[src/rtl/prog_timer_pkg.sv]
// Shared types and default widths for the programmable phase timer.
// Imported by the timer top and its prescaler.
package prog_timer_pkg;

  localparam int CNT_W_DEF = 32;
  localparam int PRE_W_DEF = 16;

  typedef enum logic [1:0] {
    S_IDLE,
    S_RUN,
    S_PAUSE,
    S_DONE
  } state_t;

endpackage

[src/rtl/tick_prescaler.sv]
// Free-running divider: one tick every div+1 enabled cycles.
// The count is frozen while en is low and cleared by clr.
module tick_prescaler
  import prog_timer_pkg::*;
#(
  parameter int W = PRE_W_DEF
) (
  input  logic         clk,
  input  logic         rst,
  input  logic         clr,
  input  logic         en,
  input  logic [W-1:0] div,
  output logic         tick
);

  logic [W-1:0] cnt;

  assign tick = en && (cnt == div);

  always_ff @(posedge clk or negedge rst) begin
    if (!rst) begin
      cnt <= '0;
    end else if (clr) begin
      cnt <= '0;
    end else if (en) begin
      cnt <= tick ? '0 : cnt + {{(W-1){1'b0}}, 1'b1};
    end
  end

endmodule

[src/rtl/prog_phase_timer.sv]
// Programmable countdown timer with prescaler, pause and abort.
// Duration is value << freq_sel prescaled ticks.
module prog_phase_timer
  import prog_timer_pkg::*;
#(
  parameter int CNT_W = CNT_W_DEF,
  parameter int PRE_W = PRE_W_DEF
) (
  input  logic               clk,
  input  logic               rst,
  input  logic               start,
  input  logic               abort,
  input  logic               pause,
  input  logic [1:0]         freq_sel,
  input  logic [CNT_W-1:0]   value,
  input  logic [PRE_W-1:0]   tick_div,
  output logic [CNT_W+2:0]   remaining,
  output logic               busy,
  output logic               paused,
  output logic               done,
  output logic               expired
);

  localparam int RW = CNT_W + 3;

  state_t           state;
  logic [PRE_W-1:0] div_q;
  logic [RW-1:0]    scaled;
  logic             tick;
  logic             run;

  assign scaled  = {3'b000, value} << freq_sel;
  assign run     = (state == S_RUN);
  assign busy    = (state == S_RUN) || (state == S_PAUSE);
  assign paused  = (state == S_PAUSE);
  assign expired = (state == S_DONE);

  tick_prescaler #(.W(PRE_W)) u_pre (
    .clk  (clk),
    .rst  (rst),
    .clr  (start | abort),
    .en   (run),
    .div  (div_q),
    .tick (tick)
  );

  always_ff @(posedge clk or negedge rst) begin
    if (!rst) begin
      state     <= S_IDLE;
      remaining <= '0;
      div_q     <= '0;
      done      <= 1'b0;
    end else begin
      done <= 1'b0;
      if (abort) begin
        state     <= S_IDLE;
        remaining <= '0;
      end else if (start) begin
        div_q     <= tick_div;
        remaining <= scaled;
        if (scaled == '0) begin
          state <= S_DONE;
          done  <= 1'b1;
        end else begin
          state <= S_RUN;
        end
      end else begin
        case (state)
          // A tick landing with pause still counts before freezing.
          S_RUN: begin
            if (tick && remaining == RW'(1)) begin
              remaining <= '0;
              state     <= S_DONE;
              done      <= 1'b1;
            end else begin
              if (tick) remaining <= remaining - RW'(1);
              if (pause) state <= S_PAUSE;
            end
          end
          S_PAUSE: begin
            if (!pause) state <= S_RUN;
          end
          default: ;
        endcase
      end
    end
  end

endmodule

[config.mk]
export PLATFORM = ihp-sg13g2
export DESIGN_NAME = prog_phase_timer
export DESIGN_NICKNAME = d
export VERILOG_FILES = /design/src/rtl/prog_timer_pkg.sv /design/src/rtl/tick_prescaler.sv /design/src/rtl/prog_phase_timer.sv
export SDC_FILE = /design/constraint.sdc
export NUM_CORES = 1
export LEC_CHECK = 0
export ABC_CLOCK_PERIOD_IN_PS = 1500
export BUFFER_PORTS_ARGS = -buffer_cell sg13g2_buf_2
export CAP_MARGIN = 30
export CORE_ASPECT_RATIO = 1.75
export CORE_MARGIN = 20
export CORE_UTILIZATION = 35
export DETAILED_ROUTE_END_ITERATION = 12
export PLACE_DENSITY_LB_ADDON = 0.2
export SYNTH_ARGS = -nofsm -noshare
export SYNTH_HDL_FRONTEND = slang
export SYNTH_SLANG_ARGS = --single-unit
[constraint.sdc]
create_clock -name clk -period 1.5 [get_ports clk]
set_input_delay 0.225 -clock clk [delete_from_list [all_inputs] [get_ports clk]]
set_output_delay 0.225 -clock clk [all_outputs]
set_load 0.01 [all_outputs]
==> run_results.csv, run 1 <==
group,metric,value,unit
floorplan,std_cell_rows,55,
floorplan,coreArea,0.0250,mm^2
drt,routedWlPerCell,30.7,um
critical_path,crit_required,1.68,ns
clock_network,clk_pin_slew_worst_paths,0.03,ns
placed_design,dp.cells,727,
critical_path,r2r-start,"remaining[17]",
drt,metal3_length,9300,um
pwr,p_comb_frac,0.149,
timing,hold_ws,0.108,ns
cells_and_area,layout-drive-gt1-share,0.219,
drt,initialDrtViolationCount,302,
drt,drtAntennaViolNets,0,
timing,hold_viol,0,
status,violations,"fanout limit",
worst_hold_path,holdPathStages,2,
clock_network,clk_path_buf_depth,2,
global_route,antenna_found_initial,0,
clock_network,clock_latency,0.31,ns
drt,wirelength_metal2,13300,um
floorplan,die-area,0.0406,mm^2
drt,routed_wl,23500,um
global_route,grt_pass1_vias,4951,
timing,finalSetupTns,0,ns
cells_and_area,fin_cells,764,
worst_hold_path,min_to,"remaining[7]",
cells_and_area,n_antenna_cell,0,
pwr,p_int,4.72,mW
clock_network,cts_root_buf,"buf_8",
timing,fin_skew,0.0235,ns
cells_and_area,fill_cells,1520,
global_route,grt-ovfl-total,0,
critical_path,reg2reg_depth,7,
worst_hold_path,min_path_type,"in -> reg",
placed_design,gp_congestion,0.573,
floorplan,tap_cells,0,
timing,relSlewSlack,0.892,
timing,period_minus_slack,1.46,ns
yosys,syn_nets,579,
yosys,ys_seq_area_frac,0.382,
global_route,grt_max_degree,17,
clock_network,cts.htree.levels,4,
status,status,"finished with violations",
drt,drt_pass1_iterations,5,
timing,worstMarginPinSlew,0.271,ns
yosys,synth_cell_types,35,
pwr,p_sw,1.20,mW
timing,rsz0062_at_grt,"yes",
pwr,vdd_drop_max,0.0105,V
pwr,p_per_area,506,mW/mm^2
clock_network,cts_tree,"done",
yosys,synth_area,0.00898,mm^2
placed_design,dp_hpwl,19400,um
cells_and_area,layout_common_cells,"buf_1, buf_2, dfrbpq_1, nand2_1, nor2_1",
global_route,track_usage,0.0794,
timing,setup_viol,0,
floorplan,ios,94,
timing,fmax,0.686,GHz
worst_hold_path,hold_start,"abort",
floorplan,start_util,0.358,
cells_and_area,design_area,0.0117,mm^2
timing,drv_fanout,1,
clock_network,cts_sinks,70,
critical_path,crit_type,"reg -> reg",
critical_path,worstPathMaxFanout,4,
critical_path,critPathArrivalTime,1.64,ns
critical_path,start_kind,"register",
drt,drc,0,
pwr,switching_share,0.203,
yosys,ys_warn_count,1,
yosys,syn_avg_cell_area,17.1,um^2
cells_and_area,layout_commonest_cell,"buf_1",
placed_design,portBuffers,93,
placed_design,placed_area,0.0107,mm^2
cells_and_area,fin_nets,811,
floorplan,die_height,252,um
pwr,seq_power_share,0.463,
yosys,ys_seq_elements,70,
floorplan,die_width,161,um
pwr,p_leak,899,nW
timing,fin_crit_sh,0.972,
critical_path,timing.rr.end,"remaining[34]",
drt,vias_per_cell,6.47,
critical_path,reg2reg_slack,0.04,ns
drt,route.metal4.wl,899,um
drt,via_count,4946,
timing,final-max-slew-violation-count,0,
yosys,syn_inst,524,
global_route,grt_pass1_wl,35500,um
flow_run,drv_cap,0,
critical_path,end_kind,"register",
cells_and_area,syn2layout_area_growth,30.5,%
clock_network,cts_made_buffers,17,
pwr,power_frac_clock,0.388,
==> final cells by class <==
class                           count  area [um^2]  area share
Clock buffer                       17          749      0.0640
Clock inverter                     10         54.4     0.00465
Inverter                            8         43.5     0.00372
Multi-Input combinational cell    404         5200       0.444
Sequential cell                    70         3430       0.293
Timing Repair Buffer              255         2240       0.191
==> cell families (layout without fill, tap and decap cells) <==
| logic type | Yosys count | count (layout) | synth area share |
|---|---|---|---|
| AND/OR/NAND/NOR | 246 | 246 | 0.261 |
| flip-flops | 70 | 70 | 0.382 |
| multiplexers | 60 | 60 | 0.179 |
| AO/OA/AOI/OAI | 56 | 56 | 0.0630 |
| buffers and inverters | 50 | 290 | 0.0467 |
| XOR/XNOR | 42 | 42 | 0.0679 |
==> stage by stage <==
step                total power [mW]  setup WS (ns)  utilization
global placement                3.61         -0.120        0.429
finish                          5.93         0.0426        0.468
CTS                             5.94       0.000407        0.461
floorplan                       3.23         0.0240            -
detailed placement              3.63         -0.158        0.429
global route                    6.14        -0.0525        0.468
==> worst max-delay path by stage <==
stage	start	end	slack [ns]	depth (start not counted)
finish	remaining[17]	remaining[34]	0.04	7
global route	u_pre.cnt[11]	remaining[27]	-0.05	8
CTS	div_q[12]	remaining[32]	0.0004	7
detailed placement	freq_sel[0]	state[1]	-0.16	9
global placement	freq_sel[0]	state[1]	-0.12	9
floorplan	freq_sel[0]	state[1]	0.02	8
==> per-layer routing <==
metal | track usage | part of all wire | up-vias
Metal4 | 0.00193 | 0.038 | 0
Metal1 | - | - | 2469
Metal2 | 0.222 | 0.57 | 2331
Metal5 | 0 | 0 | -
Metal3 | 0.109 | 0.40 | 146
==> critical path, stage by stage, from the launching register on <==
cell,delay [ns]
dfrbpq_1,0.17
or4_1,0.23
nor4_2,0.22
nand4_1,0.16
buf_2,0.15
nor4_1,0.20
xnor2_1,0.14
o21ai_1,0.07
==> what timing repair did <==
item,4_1_cts,5_1_grt
setup buffers,0,10
hold buffers,0,0
cloned,0,0
endpoints found under the setup margin,7,45
pin swaps,1,11
resized for setup,1,15
==> synthesized netlist by cell type, drive strengths merged <==
master / instances / area share
xnor2: 22 / 0.036
nand2b: 11 / 0.011
nand3: 29 / 0.029
a21oi: 18 / 0.018
inv: 8 / 0.0049
o21ai: 19 / 0.019
a22oi: 10 / 0.012
nand2: 50 / 0.041
xor2: 20 / 0.032
and3: 3 / 0.0042
or2: 9 / 0.0091
nand3b: 3 / 0.0042
or3: 12 / 0.017
and4: 4 / 0.0065
and2: 16 / 0.016
nor4: 30 / 0.041
buf: 42 / 0.042
mux2: 34 / 0.069
nand4: 12 / 0.015
nor3: 17 / 0.018
a21o: 5 / 0.0071
mux4: 26 / 0.11
nor2b: 7 / 0.0075
a221oi: 4 / 0.0065
or4: 8 / 0.013
nor2: 35 / 0.028
dfrbpq: 70 / 0.38
==> power by group through the flow <==
| stage | registers (mW) | logic [mW] | clock network (mW) |
|---|---|---|---|
| 6_report | 2.75 | 0.882 | 2.30 |
| 3_5_place_dp | 2.77 | 0.861 | 0 |
| 4_1_cts | 2.75 | 0.867 | 2.33 |
| 2_1_floorplan | 2.78 | 0.452 | 0 |
| 5_1_grt | 2.76 | 0.963 | 2.42 |
| 3_3_place_gp | 2.76 | 0.851 | 0 |
==> registers in the layout (all words and copies together) (netlist names) <==
name	cells
div_q	16
done	1
remaining	35
state	2
u_pre.cnt	16
Note: power is estimated with default switching activity, not from simulation.
==> run 2, diff against run 1 <==
- ABC_CLOCK_PERIOD_IN_PS: 1500 -> 1800
- SLEW_MARGIN: default -> 10
- clock period: 1.5 -> 1.8 ns (I/O delays scaled with it)
==> run_results.csv, run 2 (synthesis results as in run 1) <==
group,metric,value,unit
critical_path,cp_num_cells,9,
clock_network,cts_made_buffers,17,
drt,initialDrtViolationCount,267,
cells_and_area,layout_common_cells,"buf_2, dfrbpq_1, buf_1, nand2_1, nor2_1",
floorplan,ios,94,
placed_design,gp_congestion,0.570,
critical_path,start_kind,"register",
drt,drc,0,
drt,drt_pass1_iterations,5,
clock_network,cts_tree,"done",
cells_and_area,fill_cells,1528,
drt,vias_per_cell,6.76,
floorplan,die-area,0.0406,mm^2
flow_run,drv_cap,0,
placed_design,placed_area,0.0101,mm^2
floorplan,start_util,0.358,
timing,final-max-slew-violation-count,0,
timing,worstMarginPinSlew,0.465,ns
critical_path,crit_family,"buffers and inverters",
drt,drtAntennaViolNets,0,
critical_path,crit_start,"u_pre.cnt[6]",
pwr,p_total,4.85,mW
critical_path,crit_type,"reg -> reg",
cells_and_area,largestRegisters,"remaining x35, div_q x16, u_pre.cnt x16",
placed_design,portBuffers,93,
global_route,gr-usage-metal4,0.000908,
floorplan,coreArea,0.0250,mm^2
clock_network,clk_path_buf_depth,2,
critical_path,worstPathMaxFanout,8,
pwr,p_per_area,443,mW/mm^2
critical_path,reg2reg_slack,0.16,ns
pwr,vdd_drop_max,0.00847,V
drt,wirelength_metal2,13400,um
timing,period_minus_slack,1.64,ns
critical_path,path_buf_inv,4,
timing,drv_fanout,1,
critical_path,crit_path_max_incr_delay,0.24,ns
timing,relSlewSlack,0.815,
timing,rsz0062_at_grt,"no",
cells_and_area,multi_input_area,0.00514,mm^2
floorplan,tap_cells,0,
clock_network,cts.htree.levels,4,
clock_network,cts_root_buf,"buf_8",
drt,routed_wl,23300,um
critical_path,path_cells,"xor2_1, nor4_1, nand4_1, buf_2, o21ai_1, buf_8, buf_1, buf_1, nor2_1",
timing,hold_viol,0,
cells_and_area,fin_nets,726,
drt,routedWlPerCell,34.3,um
critical_path,crit_required,1.97,ns
global_route,grt_busiest_layer,"Metal2",
critical_path,end_kind,"register",
critical_path,r2r-start,"u_pre.cnt[6]",
clock_network,cts_sinks,70,
floorplan,die_width,161,um
status,status,"finished with violations",
global_route,grt_pass1_wl,34500,um
critical_path,cp-endpoint,"u_pre.cnt[10]",
cells_and_area,n_antenna_cell,0,
critical_path,crit_path_frequent_cell,"buf_1",
drt,metal3_length,9020,um
cells_and_area,layout-drive-gt1-share,0.193,
cells_and_area,regArea,0.00343,mm^2
critical_path,timing.rr.end,"u_pre.cnt[10]",
pwr,p_leak,945,nW
critical_path,critPathArrivalTime,1.81,ns
status,violations,"fanout limit",
global_route,grt_max_degree,17,
placed_design,dp_hpwl,19300,um
timing,setup_viol,0,
global_route,grt_pass1_vias,4592,
worst_hold_path,min_path_type,"in -> reg",
placed_design,dp_slack,0.0757,ns
cells_and_area,design_area,0.0109,mm^2
cells_and_area,layout_commonest_cell,"buf_2",
timing,fin_skew,0.00842,ns
global_route,track_usage,0.0788,
cells_and_area,syn2layout_area_growth,22.0,%
global_route,antenna_found_initial,0,
timing,fin_crit_sh,0.909,
critical_path,critPathSlowestCell,"nor4_1",
floorplan,std_cell_rows,55,
clock_network,clk_pin_slew_worst_paths,0.03,ns
critical_path,reg2reg_depth,9,
global_route,use_metal3,0.107,
floorplan,die_height,252,um
global_route,grt_use_metal2,0.223,
timing,finalSetupTns,0,ns
drt,route.metal4.wl,812,um
cells_and_area,largest_reg_flops,35,
drt,via_count,4589,
clock_network,clock_latency,0.30,ns
timing,fin_ws,0.164,ns
cells_and_area,regMostFlops,"remaining",
global_route,grt-ovfl-total,0,
timing,fmax,0.611,GHz
run 2: cell count changes in the layout (fill, tap and decap cells not counted), sizes merged:
cell  previous run  this run
buf            272       187
run 2: report_power, final:
part	internal, mW	switching (mW)	total [mW]
combinational	0.307	0.336	0.644
clock	1.34	0.552	1.90
sequential	2.24	0.0742	2.31
total	3.89	0.963	4.85
run 2: per-stage QoR:
stage	util	hold WS, ns	instances
2_1_floorplan	-	0.307	524
3_3_place_gp	0.404	0.321	651
4_1_cts	0.437	0.136	679
3_5_place_dp	0.404	0.320	652
5_1_grt	0.437	0.128	679
6_report	0.437	0.151	679
run 2: how the worst min path moves through the flow:
stage	startpoint	endpoint	slack [ns]	cells after the start
2_1_floorplan	div_q[10]	div_q[10]	0.31	1
3_3_place_gp	div_q[8]	div_q[8]	0.32	1
3_5_place_dp	div_q[6]	div_q[6]	0.32	1
4_1_cts	tick_div[10]	div_q[10]	0.14	2
5_1_grt	abort	remaining[7]	0.13	2
6_report	abort	remaining[7]	0.15	2
run 2: what timing repair did:
action                     4_1_cts  5_1_grt
gates resized for setup          0        1
hold buffers                     0        0
setup buffers                    0        0
setup endpoints to repair        0        8
run 2: routing by layer:
layer | share of wire | up-vias
Metal2 | 0.58 | 2156
Metal5 | 0.00056 | -
Metal3 | 0.39 | 122
Metal1 | - | 2308
Metal4 | 0.035 | 3
run 2: final cells by class:
class                      instances  area share
multi-input combinational        404       0.469
clock inverter                    10     0.00497
clock buffer                      17      0.0685
inverter                           8     0.00398
sequential                        70       0.313
timing repair buffer             170       0.140
==> run 3, diff against run 2 <==
- CORE_MARGIN: 20 -> default
- SETUP_SLACK_MARGIN: default -> 0.3
- SKIP_LAST_GASP: default -> 1
==> run_results.csv, run 3 (synthesis results as in run 1) <==
group,metric,value,unit
status,status,"finished with violations",
status,violations,"fanout limit",
cells_and_area,syn2layout_area_growth,24.7,%
clock_network,cts_sinks,70,
timing,relSlewSlack,0.872,
global_route,grt_pass1_wl,34300,um
critical_path,crit_type,"reg -> reg",
floorplan,std_cell_rows,55,
drt,initialDrtViolationCount,259,
clock_network,cts_made_buffers,17,
pwr,switching_share,0.202,
timing,setup_viol,0,
floorplan,die-area,0.0385,mm^2
critical_path,critPathSlowestCell,"dfrbpq_1",
floorplan,die_width,156,um
timing,final-max-slew-violation-count,0,
global_route,grt_pass1_vias,4638,
cells_and_area,n_antenna_cell,0,
placed_design,gp_congestion,0.556,
floorplan,coreArea,0.0250,mm^2
critical_path,timing.rr.end,"remaining[34]",
pwr,p_int,3.90,mW
worst_hold_path,holdPathStages,2,
pwr,vdd_drop_max,0.0101,V
floorplan,tap_cells,0,
global_route,grt-ovfl-total,0,
cells_and_area,regMostFlops,"remaining",
clock_network,cts_tree,"done",
pwr,p_per_area,437,mW/mm^2
critical_path,path_cells,"xor2_1, buf_1, nor4_1, nand2_2, buf_2, nor4_1, xnor2_1, o21ai_1",
critical_path,crit_start,"u_pre.cnt[11]",
drt,drtAntennaViolNets,0,
critical_path,crit_required,1.98,ns
cells_and_area,fin_nets,741,
pwr,p_leak,929,nW
cells_and_area,largestRegisters,"remaining x35, div_q x16, u_pre.cnt x16",
critical_path,start_kind,"register",
placed_design,placed_area,0.00994,mm^2
floorplan,start_util,0.358,
critical_path,r2r-start,"u_pre.cnt[11]",
drt,via_count,4737,
flow_run,drv_cap,0,
timing,fin_crit_sh,0.810,
cells_and_area,fill_cells,1536,
worst_hold_path,min_path_type,"in -> reg",
placed_design,dp_hpwl,18400,um
clock_network,cts.htree.levels,4,
critical_path,crit_path_frequent_cell,"nor4_1",
critical_path,cp-endpoint,"remaining[34]",
drt,routed_wl,23200,um
drt,vias_per_cell,6.83,
pwr,p_comb_frac,0.137,
critical_path,worstPathMaxFanout,7,
cells_and_area,layout_common_cells,"buf_2, buf_1, dfrbpq_1, nand2_1",
clock_network,cts_root_buf,"buf_8",
timing,rsz0062_at_grt,"yes",
critical_path,crit_path_max_incr_delay,0.22,ns
cells_and_area,layout_commonest_cell,"buf_2",
placed_design,portBuffers,93,
global_route,antenna_found_initial,0,
critical_path,end_kind,"register",
floorplan,ios,94,
placed_design,dp_slack,0.0412,ns
floorplan,die_height,247,um
timing,fin_ws,0.342,ns
critical_path,reg2reg_depth,8,
drt,routedWlPerCell,33.4,um
global_route,grt_max_degree,17,
critical_path,reg2reg_slack,0.34,ns
timing,drv_fanout,1,
clock_network,clk_path_buf_depth,2,
clock_network,clk_pin_slew_worst_paths,0.03,ns
pwr,seq_power_share,0.473,
timing,period_minus_slack,1.46,ns
pwr,p_sw,0.989,mW
timing,finalSetupTns,0,ns
timing,fin_skew,0.0184,ns
cells_and_area,design_area,0.0112,mm^2
drt,drt_pass1_iterations,5,
cells_and_area,layout-drive-gt1-share,0.254,
timing,worstMarginPinSlew,0.321,ns
global_route,track_usage,0.0806,
critical_path,critPathArrivalTime,1.64,ns
clock_network,clock_latency,0.31,ns
timing,hold_viol,0,
timing,fmax,0.686,GHz
cells_and_area,largest_reg_flops,35,
drt,drc,0,
pwr,power_frac_clock,0.390,
==> run 3: worst min-delay path by stage <==
stage / startpoint / end / slack [ns]
after floorplan: div_q[10] / div_q[10] / 0.31
after global placement: div_q[6] / div_q[6] / 0.32
after detailed placement: div_q[13] / div_q[13] / 0.32
after CTS: abort / remaining[33] / 0.14
after global routing: abort / remaining[33] / 0.10
final: abort / remaining[33] / 0.14
==> run 3: repair_timing <==
item	CTS	global route
setup endpoints to repair	36	43
setup buffers	6	25
gates resized for setup	12	31
hold buffers	0	0
pin swaps	9	26
==> run 3: final cells by class <==
cell class | instances | area [um^2] | area share
Clock buffer | 17 | 749 | 0.0669
Multi-Input combinational cell | 404 | 5260 | 0.470
Inverter | 8 | 43.5 | 0.00389
Clock inverter | 10 | 54.4 | 0.00486
Timing Repair Buffer | 185 | 1640 | 0.147
Sequential cell | 70 | 3450 | 0.308
==> run 3: metal layers <==
layer,track usage,part of all wire,wire (um),up-vias
Metal3,0.109,0.39,8990,162
Metal5,0,0.00022,5,-
Metal1,-,-,-,2324
Metal4,0,0.045,1040,2
Metal2,0.224,0.57,13100,2249
==> run 3: metrics by stage <==
step                      power (mW)  cells  utilization  hold WS [ns]
after floorplan                 2.69    524            -         0.307
after global placement          2.94    636        0.397         0.321
after detailed placement        2.95    636        0.397         0.322
after CTS                       4.89    669        0.433         0.136
after global routing            5.07    694        0.447         0.103
final                           4.89    694        0.447         0.139
==> run 3: power by group through the flow <==
stage / clock (mW) / combinational [mW] / sequential, mW
after detailed placement: 0 / 0.620 / 2.33
after floorplan: 0 / 0.377 / 2.31
final: 1.91 / 0.668 / 2.32
after global routing: 2.01 / 0.726 / 2.33
after global placement: 0 / 0.611 / 2.33
after CTS: 1.93 / 0.641 / 2.31
==> run 3: critical path: cells and delay by family, from the launching register on <==
family                    cells  cell delay [ns]
AOI/OAI and AO/OA             1             0.07
xor gates and xnor gates      2             0.28
buffers and inverters         2             0.26
DFF                           1             0.22
and+or+nand+nor               3             0.51
